File: config.mk
export PLATFORM = ihp-sg13g2
export DESIGN_NAME = core_sequencer
export DESIGN_NICKNAME = d
export VERILOG_FILES = /design/src/rtl/rv32i_pkg.sv /design/src/rtl/seq_timer.sv /design/src/rtl/core_sequencer.sv
export SDC_FILE = /design/constraint.sdc
export NUM_CORES = 1
export LEC_CHECK = 0
export BUFFER_PORTS_ARGS = -buffer_cell sg13g2_buf_2
export CAP_MARGIN = 20
export CELL_PAD_IN_SITES_DETAIL_PLACEMENT = 1
export CELL_PAD_IN_SITES_GLOBAL_PLACEMENT = 1
export CORE_MARGIN = 20
export CORE_UTILIZATION = 43
export CTS_CLUSTER_SIZE = 6
export DETAILED_ROUTE_END_ITERATION = 6
export HOLD_SLACK_MARGIN = 0.12
export PLACE_DENSITY_LB_ADDON = 0.1
export SYNTH_ARGS = -nofsm -noshare
export SYNTH_HDL_FRONTEND = slang
export SYNTH_SLANG_ARGS = --single-unit
File: constraint.sdc
create_clock -name clk -period 2.34 [get_ports clk]
set_input_delay 0 -clock clk [delete_from_list [all_inputs] [get_ports clk]]
set_output_delay 0 -clock clk [all_outputs]
set_load 0.05 [all_outputs]
File: src/rtl/rv32i_pkg.sv
// Shared types for the rv32i core: decode fields, sequencer states and the
// default memory-ack timeout.
package rv32i_pkg;

    localparam int DEFAULT_TIMEOUT_CYCLES = 255;

    typedef enum logic [1:0] {
        WB_ALU = 2'd0,
        WB_MEM = 2'd1,
        WB_PC4 = 2'd2,
        WB_CSR = 2'd3
    } wb_from_e;

    typedef enum logic [1:0] {
        MEM_NONE  = 2'd0,
        MEM_LOAD  = 2'd1,
        MEM_STORE = 2'd2
    } mem_op_e;

    typedef enum logic {
        REG_WD = 1'b0,
        REG_WE = 1'b1
    } reg_we_e;

    typedef enum logic [2:0] {
        IDLE   = 3'd0,
        FETCH  = 3'd1,
        DECODE = 3'd2,
        EXEC   = 3'd3,
        MEM    = 3'd4,
        WB     = 3'd5,
        HALT   = 3'd6,
        ERR    = 3'd7
    } seq_state_e;

    // Loads need the data phase for their write-back value; stores need it to write.
    function automatic logic needs_mem(input wb_from_e wb_from, input mem_op_e mem_op);
        return (wb_from == WB_MEM) || (mem_op == MEM_STORE);
    endfunction

endpackage

File: src/rtl/seq_timer.sv
// Watchdog for memory handshakes: counts wait cycles and flags the cycle in
// which the TIMEOUT_CYCLES-th consecutive cycle without an ack is reached.
module seq_timer #(
    parameter int TIMEOUT_CYCLES = 255
) (
    input  logic clk,
    input  logic rst,
    input  logic clear,
    input  logic enable,
    output logic expired
);

    localparam int W = (TIMEOUT_CYCLES > 1) ? $clog2(TIMEOUT_CYCLES) : 1;
    localparam logic [W-1:0] LAST = W'(TIMEOUT_CYCLES - 1);

    logic [W-1:0] count;

    // NOTE: sequential state is written with <= so every flop samples the
    // pre-edge values; blocking here would create order-dependent behaviour.
    always_ff @(posedge clk or posedge rst) begin
        if (rst) begin
            count <= '0;
        end else if (clear) begin
            count <= '0;
        end else if (enable && !expired) begin
            count <= count + 1'b1;
        end
    end

    // count holds the number of wait cycles already elapsed, so equality with
    // LAST means the current cycle is the final one allowed.
    assign expired = (count == LAST);

endmodule

File: src/rtl/core_sequencer.sv
// Multi-cycle instruction sequencer: fetch, decode, execute, optional data
// access and write-back, with halt handling and a sticky bus-timeout error.
module core_sequencer
    import rv32i_pkg::*;
#(
    parameter int TIMEOUT_CYCLES = DEFAULT_TIMEOUT_CYCLES
) (
    input  logic        clk,
    input  logic        rst,
    input  logic        halt_req,
    output logic        imem_req,
    input  logic        imem_ack,
    output logic        ir_we,
    input  wb_from_e    dec_wb_from,
    input  mem_op_e     dec_mem_op,
    input  reg_we_e     dec_r_we,
    input  reg_we_e     dec_csr_we,
    output logic        dmem_req,
    output logic        dmem_we,
    input  logic        dmem_ack,
    output logic        rf_we,
    output logic        csr_we,
    output logic        pc_we,
    output logic        halted,
    output logic        bus_err,
    output logic [31:0] instret,
    output seq_state_e  state
);

    seq_state_e  state_q;
    seq_state_e  next_state;
    logic [31:0] instret_q;
    logic        timer_clear;
    logic        timer_enable;
    logic        timer_expired;

    seq_timer #(
        .TIMEOUT_CYCLES(TIMEOUT_CYCLES)
    ) u_timer (
        .clk    (clk),
        .rst    (rst),
        .clear  (timer_clear),
        .enable (timer_enable),
        .expired(timer_expired)
    );

    // Restart the watchdog on every fresh entry into a waiting state.
    assign timer_clear  = (next_state != state_q) &&
                          ((next_state == FETCH) || (next_state == MEM));
    assign timer_enable = ((state_q == FETCH) && !imem_ack) ||
                          ((state_q == MEM)   && !dmem_ack);

    always_ff @(posedge clk or posedge rst) begin
        if (rst) begin
            state_q <= IDLE;
        end else begin
            state_q <= next_state;
        end
    end

    always_ff @(posedge clk or posedge rst) begin
        if (rst) begin
            instret_q <= '0;
        end else if (state_q == WB) begin
            instret_q <= instret_q + 32'd1;
        end
    end

    always_comb begin
        // NOTE: every output of this block gets a default before the case, so
        // no path leaves a signal unassigned and no latch is inferred.
        next_state = state_q;
        imem_req   = 1'b0;
        ir_we      = 1'b0;
        dmem_req   = 1'b0;
        dmem_we    = 1'b0;
        rf_we      = 1'b0;
        csr_we     = 1'b0;
        pc_we      = 1'b0;
        halted     = 1'b0;
        bus_err    = 1'b0;

        case (state_q)
            IDLE: begin
                next_state = halt_req ? HALT : FETCH;
            end
            FETCH: begin
                imem_req = 1'b1;
                if (imem_ack) begin
                    ir_we      = 1'b1;
                    next_state = DECODE;
                end else if (timer_expired) begin
                    next_state = ERR;
                end
            end
            DECODE: begin
                next_state = EXEC;
            end
            EXEC: begin
                next_state = needs_mem(dec_wb_from, dec_mem_op) ? MEM : WB;
            end
            MEM: begin
                dmem_req = 1'b1;
                dmem_we  = (dec_mem_op == MEM_STORE);
                if (dmem_ack) begin
                    next_state = WB;
                end else if (timer_expired) begin
                    next_state = ERR;
                end
            end
            WB: begin
                pc_we      = 1'b1;
                rf_we      = (dec_r_we == REG_WE);
                csr_we     = (dec_csr_we == REG_WE);
                next_state = halt_req ? HALT : FETCH;
            end
            HALT: begin
                halted = 1'b1;
                if (!halt_req) begin
                    next_state = FETCH;
                end
            end
            ERR: begin
                bus_err = 1'b1;
            end
            default: begin
                next_state = IDLE;
            end
        endcase
    end

    assign state   = state_q;
    assign instret = instret_q;

endmodule

==> results of run 1 <==
-- kinds of logic after synthesis --
group | count (synthesis) | share of synthesized area [%]
buf+inv | 19 | 3.72
compound gates | 27 | 6.75
xor+xnor | 33 | 12.3
simple gates | 93 | 23.2
flops | 43 | 54.1
-- stage by stage --
| stage | worst slack (ps) | util, % | total power, W |
|---|---|---|---|
| 4_1_cts | 363 | 53.0 | 0.00133 |
| 3_3_place_gp | 453 | 51.2 | 0.00101 |
| 2_1_floorplan | 483 | - | 0.00100 |
| 6_report | 391 | 53.0 | 0.00132 |
| 5_1_grt | 202 | 53.0 | 0.00135 |
| 3_5_place_dp | 380 | 51.2 | 0.00101 |
-- area by class of cell --
| class | instances | area share [%] |
|---|---|---|
| Timing Repair Buffer | 67 | 12.8 |
| Sequential cell | 43 | 46.1 |
| Clock inverter | 5 | 0.595 |
| Multi-Input combinational cell | 153 | 36.0 |
| Clock buffer | 9 | 2.86 |
| Inverter | 14 | 1.67 |
-- cells in the mapped netlist, drive strengths merged --
cell and number:
o21ai 12, nor3 1, nor4 5, dfrbpq 43
or2 2, a21oi 11, nand3b 2, buf 5
and4 2, and2 8, a221oi 3, or4 1
xnor2 27, nand3 14, and3 5, inv 14
xor2 6, nor2 13, a22oi 1, or3 7
nand2b 5, nand4 9, nand2 19
-- tightest hold or removal path, stage by stage --
cell and delay, ps:
buf_2 60, inv_1 50, buf_1 190
-- report_power, final --
group / switching (W) / internal [W]
clock network: 0.000168 / 0.000148
logic: 0.0000131 / 0.00000756
registers: 0 / 0.000980
total: 0.000181 / 0.00114
-- final timing paths --
check | slack, ps | cells past startpoint | start | endpoint
worst min-delay path | 210 | 3 | rst | instret[11]
worst max-delay path | 390 | 8 | state[0] | instret[19]
worst max register to register | 390 | 8 | state[0] | instret[19]
min in group clk | 220 | 5 | halt_req | state[2]
max in group asynchronous | 1660 | 5 | rst | instret[20]
worst min register to register | 290 | 1 | instret[9] | instret[9]
-- state kept, by name, summed over array words and instances, names as in the netlist --
register       cells
instret           32
u_timer.count      8
state              3
-- metal layers --
layer / GRT usage [%] / up-vias
Metal2: 15.0 / 770
Metal3: 8.96 / 4
Metal4: 0 / 0
Metal1: - / 920
Metal5: 0 / -
==> metrics, run 1 <==
status complete, no violations; final slew viol count 0; # Taps 0; Syn Area/Cell ~18 µm²; Clk pin slew, worst setup/hold paths about 50 ps; leakage about 250 nW; drt wl/cell roughly 25 µm; sequential area share after synthesis between 50% and 60%; routed vias/inst 5.82; slowest CP cell nand4_1; Hold WC Path Type in2async; CTS Buf Count 9; max-fanout violation count 0; Syn Std Cell Area just under 4000 µm²; register area about 2100 µm²; Arr. time, crit path roughly 2100 ps; CTS-repair resized insts 0; Hold-fix buffers, CTS 0; area post-placement 4410 µm²; GRT Overall Usage about 5.8%; cells along the critical path nand3b_1 > nor4_2 > and2_1 > nand4_1 > nor2_2 > buf_1 > nand4_1 > xnor2_1; Metal3 wire len approximately 3.2 mm; clk sink count 43; initial core utilization about 45%; CTS tree built; RSZ-0062 raised after global routing false; crit path time final 1950 ps; # IOs 55; area of the multi-input gates 1650 µm²; Diodes inserted 0; DP Wirelength roughly 5.6 mm; Layout Nets ~300; Die Y ~140 µm; clk buf depth 2; crit start category register; clk_skew ~2.7 ps; DIE WIDTH approximately 140 µm; CP Capture Type register; crit share post-route a little over four fifths; root buffer cell buf_4; DRC 0; ranking of synthesized cells by area dfrbpq_1 (54%), xnor2_1 (10%), nand2_1 (3.5%); Max Cap Viol 0; FP Rows 24; Metal4 WL approximately 20 µm; Synth area leader dfrbpq_1; fmax 513 MHz; layout filler cell count roughly 600; Crit path required time approximately 2500 ps; final instance area approximately 4600 µm²; placed cell count 277; Port Buffers 54; pin count of the biggest net entering global routing 9; vias in the first global route around 1.9k; CP max stage delay between 200 and 300 ps; core area between 8000 and 9000 µm²; Worst-Margin Slew approximately 440 ps; first-pass GRT wire length about 12 mm; commonest non-fill, non-tap cells in the layout buf_2 (54), dfrbpq_1 (43), xnor2_1 (27); top sig layer Metal4; die area 18,300 µm²; wl on Metal2 just over 4 mm; CP max FO 8; Mapped Cells 215; Vias 1,694; Pre-antenna DRT Iters 4; TNS Setup 0 ps; PD cells roughly 290 nW/µm²; post-synthesis cell type count 26; GR Overflow Total 0; Routability Congestion between 0.4 and 0.5; fraction of layout cells with a size suffix above 1 between 20% and 30%; Post-Syn Nets about 230; Slew headroom 82.6%; H-Tree Depth 3; non-filler instance count after layout 291; maximum VDD drop ~2.6 mV; first-iteration detailed-routing DRC count 70; hold slack roughly 210 ps; Top cell by count, worst path nand4_1; WS Path Type reg2reg; initial antenna violation count 0; worst skew pair latency between 200 and 250 ps; critical path's top delay family simple AND/OR/NAND/NOR gates; final WL roughly 7.4 mm; final setup fails 0; Final Hold Fails 0; Seq cells post-synth 43; antenna-violating nets left 0; Synth-to-Final Area Change 17.3%; Yosys warning count 1; worst path bufs/invs 1; most common cell after layout, fill and taps aside buf_2; top cell type's share of synthesized area 54.1%; post-CTS setup buffer count 0
Note: power is estimated with default switching activity, not from simulation.
==> run 2: changes to the inputs <==
--- a/config.mk
+++ b/config.mk
@@ -10,7 +10,7 @@
 export CELL_PAD_IN_SITES_DETAIL_PLACEMENT = 1
 export CELL_PAD_IN_SITES_GLOBAL_PLACEMENT = 1
 export CORE_MARGIN = 20
-export CORE_UTILIZATION = 43
+export CORE_UTILIZATION = 39
 export CTS_CLUSTER_SIZE = 6
 export DETAILED_ROUTE_END_ITERATION = 6
 export HOLD_SLACK_MARGIN = 0.12
==> constraint.sdc (replaced) <==
create_clock -name clk -period 1.65 [get_ports clk]
set_input_delay 0 -clock clk [delete_from_list [all_inputs] [get_ports clk]]
set_output_delay 0 -clock clk [all_outputs]
set_load 0.05 [all_outputs]
==> metrics, run 2 (same netlist as run 1, synthesis figures left out) <==
area post-placement 4470 µm² (+1.3%); layout filler cell count 635 (+8.7%); Crit path required time 1770 ps (-680 ps); Routability Congestion 0.539 (+9.4%); critical path's top delay family simple AND/OR/NAND/NOR gates; max-fanout violation count 0 (unchanged); commonest non-fill, non-tap cells in the layout buf_2 (57), dfrbpq_1 (40), xnor2_1 (27), buf_1 (27); crit start category register; Hold WC Path Type in2reg; crit path time final 1540 ps (-405 ps); CP max stage delay 230 ps (-60 ps); final WL 7.56 mm (+2.2%); pin count of the biggest net entering global routing 9 (unchanged); CTS Buf Count 9 (unchanged); die area 19,600 µm² (+7.2%); area of the multi-input gates 1650 µm² (+0.22%); placed cell count 283 (+2.2%); final slew viol count 0 (unchanged); # Taps 0 (unchanged); final instance area 4740 µm² (+3.7%); total power 0.00189 W (+44%); RSZ-0062 raised after global routing true; Clk pin slew, worst setup/hold paths 50 ps (about the same); CTS tree built; cells along the critical path nand3b_1 > nor4_2 > and2_1 > nand4_1 > buf_1 > nor2_2 > buf_2 > nand3_1 > xnor2_1; GR Overflow Total 0 (unchanged); clk buf depth 2 (unchanged); first-iteration detailed-routing DRC count 116 (+66%); final setup fails 0 (unchanged); first-pass GRT wire length 12.1 mm (+3.6%); Port Buffers 54 (unchanged); Diodes inserted 0 (unchanged); status complete, no violations; worst reg-to-reg setup slack 110 ps (-280 ps); Worst-Margin Slew 233 ps (-204 ps); Synth-to-Final Area Change 21.6%; Arr. time, crit path 1660 ps (-400 ps); most common cell after layout, fill and taps aside buf_2; Die Y 140 µm (+3.5%); max FFs per register 32 (unchanged); fraction of layout cells with a size suffix above 1 23.9% (+1.2 points); drt wl/cell 24.4 µm (-4.0%); Final Hold Fails 0 (unchanged); leakage 286 nW (+16%); Critical Path Start state[0]; Pre-antenna DRT Iters 4 (unchanged); maximum VDD drop 2.49 mV (-2.6%); H-Tree Depth 3 (unchanged); antenna-violating nets left 0 (unchanged); DRC 0 (unchanged); WS Path Type reg2reg; root buffer cell buf_4; worst path bufs/invs 2 (+1); Worst path depth 9 (+1); reg2reg start state[0]; FP Rows 25 (+4.2%); fmax 648 MHz (+26%); RR Endpoint instret[18]; non-filler instance count after layout 310 (+6.5%); vias in the first global route 1,891 (-0.21%); crit share post-route 93.5% (+10 points); Max Cap Viol 0 (unchanged); slowest CP cell dfrbpq_2; FF-to-FF path depth 9 (+1); clk_skew 5.06 ps (+2.40 ps); # IOs 55 (unchanged); clk sink count 43 (unchanged); DP Wirelength 5.84 mm (+3.5%); CP max FO 8 (unchanged); worst skew pair latency 240 ps (about the same); DP Worst Slack 76.2 ps (-303 ps); Slew headroom 90.7% (+8.1 points); post-route setup slack 106 ps (-285 ps); GRT Overall Usage 5.52% (-0.29 points); Vias 1,749 (+3.2%); worst setup path endpoint instret[18]; DIE WIDTH 140 µm (+3.5%); register area 2110 µm² (+0.26%); routed vias/inst 5.64 (-3.1%); TNS Setup 0 ps (unchanged); core area 9390 µm² (+8.9%); Layout Nets 316 (+5.7%); initial core utilization 41.5% (-3.7 points); CP Capture Type register; initial antenna violation count 0 (unchanged); PD cells 399 nW/µm² (+39%)
run 2: changes by cell type in the layout (fill, tap and decap cells not counted), sizes merged:
| cell | before | now |
|---|---|---|
| buf | 76 | 94 |
| dlygate4sd3 | 0 | 1 |
run 2: timing repair:
action	in CTS	in global routing
hold buffers	1	0
setup buffers	0	10
resized for setup	0	3
hold endpoints to repair	3	0
endpoints found under the setup margin	0	13
run 2: layer usage:
metal   up-vias  wire length, µm  GRT usage (%)  share of wire (%)
Metal3        9             3480           8.86                 46
Metal5        -                0              0                  0
Metal1      959                -              -                  -
Metal2      781             4050           13.8                 54
Metal4        0               26              0               0.34
run 2: worst min-delay path by stage:
stage	startpoint	slack (ps)	end	cells past startpoint
3_3_place_gp	dec_r_we	250	rf_we	3
5_1_grt	dmem_ack	230	state[0]	5
3_5_place_dp	dec_csr_we	260	csr_we	3
4_1_cts	dmem_ack	190	state[0]	5
6_report	dmem_ack	180	state[0]	5
2_1_floorplan	dec_csr_we	160	csr_we	1
run 2: metrics by stage:
stage,hold WS (ps),utilization (%)
2_1_floorplan,163,-
3_3_place_gp,249,47.6
3_5_place_dp,255,47.6
4_1_cts,195,49.6
5_1_grt,230,50.5
6_report,176,50.5
run 2: final cells by class:
type                            count  share of cell area [%]
Sequential cell                    43                    44.6
Inverter                           14                    1.61
Clock buffer                       11                    3.06
Multi-Input combinational cell    153                    34.8
Clock inverter                      5                   0.574
Timing Repair Buffer               84                    15.4
run 2: report_power, final:
part / switching [W] / total [W] / internal (W)
Sequential: 0 / 0.00139 / 0.00139
Combinational: 0.0000194 / 0.0000314 / 0.0000120
Clock: 0.000247 / 0.000471 / 0.000223
Total: 0.000267 / 0.00189 / 0.00163
run 2: worst min-delay path, cell delays in order:
cell and delay (ps):
buf_2 60, a21oi_1 70, a221oi_1 90, nor2_2 100
inv_1 50
==> run 3: changes to the inputs <==
--- a/config.mk
+++ b/config.mk
@@ -5,12 +5,13 @@
 export SDC_FILE = /design/constraint.sdc
 export NUM_CORES = 1
 export LEC_CHECK = 0
+export ABC_AREA = 1
 export BUFFER_PORTS_ARGS = -buffer_cell sg13g2_buf_2
 export CAP_MARGIN = 20
 export CELL_PAD_IN_SITES_DETAIL_PLACEMENT = 1
 export CELL_PAD_IN_SITES_GLOBAL_PLACEMENT = 1
 export CORE_MARGIN = 20
-export CORE_UTILIZATION = 39
+export CORE_UTILIZATION = 38
 export CTS_CLUSTER_SIZE = 6
 export DETAILED_ROUTE_END_ITERATION = 6
 export HOLD_SLACK_MARGIN = 0.12
==> constraint.sdc (replaced) <==
create_clock -name clk -period 1.3 [get_ports clk]
set_input_delay 0 -clock clk [delete_from_list [all_inputs] [get_ports clk]]
set_output_delay 0 -clock clk [all_outputs]
set_load 0.05 [all_outputs]
==> metrics, run 3 <==
post-synthesis cell type count 24 (-7.7%); DP Wirelength 6.89 mm (+18%); ranking of synthesized cells by area dfrbpq_1 (55%), xnor2_1 (8.6%), nor2_1 (4.9%); Routability Congestion 0.486 (-9.7%); DP Worst Slack -294 ps (-370 ps); first-iteration detailed-routing DRC count 103 (-11%); initial core utilization 40.8% (-0.74 points); # Taps 0 (unchanged); final WL 9.18 mm (+22%); Diodes inserted 0 (unchanged); Seq cells post-synth 43 (unchanged); Worst-Margin Slew 230 ps (-3.05 ps); CP max FO 3 (-5); pin count of the biggest net entering global routing 9 (unchanged); Hold Crit Start dmem_ack; CTS Buf Count 9 (unchanged); combinational share of power 1.8% (about the same); Crit path required time 1400 ps (-370 ps); Slew headroom 90.8% (+0.12 points); routed vias/inst 4.97 (-12%); Synth-to-Final Area Change 46.9%; drt wl/cell 22.3 µm (-8.5%); Synth area leader dfrbpq_1; # IOs 55 (unchanged); Metal4 WL 104 µm (+300%); Clk pin slew, worst setup/hold paths 50 ps (about the same); FP Rows 25 (unchanged); die area 19,800 µm² (+1.3%); hold path cells 4 (-1); crit start category register; H-Tree Depth 3 (unchanged); Max Cap Viol 0 (unchanged); top-count cell post-synth dfrbpq_1; Syn Area/Cell 16.5 µm² (-8.9%); Seq pwr share 73.8% (+0.3 points); switch share 13.5% (-0.55 points); Final Hold Fails 0 (unchanged); Internal 0.00206 W (+27%); worst reg-to-reg setup slack -270 ps (-370 ps); most common cell after layout, fill and taps aside buf_1; Post-Syn Nets 245 (+8.4%); fraction of layout cells with a size suffix above 1 34.2% (+10 points); Mapped Cells 234 (+8.8%); clk buf depth 2 (unchanged); maximum VDD drop 3.94 mV (+58%); max FFs per register 32 (unchanged); clk sink count 43 (unchanged); Clock Power Share 24.4% (-0.5 points); NetSw 0.000323 W (+21%); RR Endpoint u_timer.count[5]; commonest non-fill, non-tap cells in the layout buf_1 (88), buf_2 (67), dfrbpq_1 (35); Die Y 141 µm (+0.63%); GR Overflow Total 0 (unchanged); core area 9480 µm² (+0.97%); RSZ-0062 raised after global routing true; sequential area share after synthesis 54.5% (+0.46 points); hold-critical path endpoint state[1]; Yosys warning count 1 (unchanged); leakage 223 nW (-22%); Metal3 wire len 3.30 mm (-5.2%); hold slack 162 ps (-14.6 ps); status finished, violations left; initial antenna violation count 0 (unchanged); crit share post-route 121% (+27 points); CTS tree built; root buffer cell buf_4; post-route setup slack -268 ps (-374 ps); failing checks setup timing; PD cells 421 nW/µm² (+5.3%); Post-synth top cells dfrbpq_1 (43), inv_1 (33), nor2_1 (26); first-pass GRT wire length 14.1 mm (+16%); final setup fails 20 (+20); Layout Nets 418 (+32%); GRT Overall Usage 6.31% (+0.80 points); final slew viol count 0 (unchanged); TNS Setup -3690 ps (-3690 ps); clk_skew 3.65 ps (-1.41 ps); Arr. time, crit path 1670 ps (about the same); Port Buffers 54 (unchanged); reg2reg start state[0]; antenna-violating nets left 0 (unchanged); CP Capture Type register; Vias 2,047 (+17%); Critical Path Start state[0]; wl on Metal2 5.78 mm (+43%); DRC 0 (unchanged); WS Path Type reg2reg; vias in the first global route 2,137 (+13%); Pre-antenna DRT Iters 4 (unchanged); fmax 638 MHz (-1.5%); Syn Std Cell Area 3860 µm² (-0.84%); worst skew pair latency 230 ps (about the same); FF-to-FF path depth 13 (+4); DIE WIDTH 141 µm (+0.63%); total power 0.00239 W (+26%); top cell type's share of synthesized area 54.5% (+0.46 points); top_reg_cell synth dfrbpq_1; crit path time final 1570 ps (+24.1 ps); max-fanout violation count 0 (unchanged); Hold WC Path Type in2reg
## run 3: cell types whose count changed after synthesis, sizes merged, moves of 4 or more
cell,change
nand3,-4
or3,-7
inv,+22
and2,-4
o21ai,-6
and3,-4
nor2b,+7
buf,-4
nor3,+21
xnor2,-4
nor2,+13
## run 3: power groups by stage
stage	combinational (W)	clock, W	sequential, W
5_1_grt	0.0000467	0.000659	0.00176
3_3_place_gp	0.0000360	0	0.00178
2_1_floorplan	0.0000173	0	0.00178
3_5_place_dp	0.0000370	0	0.00178
4_1_cts	0.0000426	0.000604	0.00176
6_report	0.0000429	0.000583	0.00176
## run 3: metrics by stage
step,util (%),instance area [µm²],cells
4_1_cts,58.3,5530,405
5_1_grt,59.9,5680,412
2_1_floorplan,-,3940,234
3_3_place_gp,52.8,5010,364
3_5_place_dp,52.8,5010,364
6_report,59.9,5680,412
## run 3: how the worst max path moves through the flow
stage	endpoint	cells after the start
floorplan	instret[31]	8
global placement	instret[31]	10
detailed placement	instret[24]	12
CTS	instret[31]	10
global route	instret[31]	10
finish	u_timer.count[5]	13
## run 3: critical path: stages (launching register included)
cell and delay, ps:
dfrbpq_2 220, buf_1 90, nor3_2 40, nand3b_1 150, buf_1 110, nand2b_1 60
nand4_1 140, buf_2 120, a21oi_2 80, inv_2 50, buf_1 70, nor4_2 150
nor2_1 80, nor3_1 80
## run 3: timing repair
item                                    CTS  global route
resized for setup                        31            20
setup buffers                            26            14
endpoints found under the hold margin     5             0
pin swaps                                20            19
hold buffers                              3             0
endpoints found under the setup margin   22            31
## run 3: layout make-up
class	instances	area [µm²]
clock buffers	11	145
clock inverters	5	27.2
fillers	678	3800
inverters	36	223
multi-input cells	154	1720
flip-flops and latches	43	2120
repair buffers	163	1440
## run 3: per-layer routing
layer   GRT usage, %  vias to the layer above  part of all wire, %
Metal5             0                        -                    0
Metal4             0                        0                  1.1
Metal3          8.58                       14                   36
Metal2          17.9                      894                   63
Metal1             -                     1139                    -
## run 3: cell families after synthesis
group,share of synthesized area [%]
AOI/OAI and AO/OA,3.71
xor gates and xnor gates,10.9
buffers and inverters,5.40
DFF,54.5
and+or+nand+nor,25.5
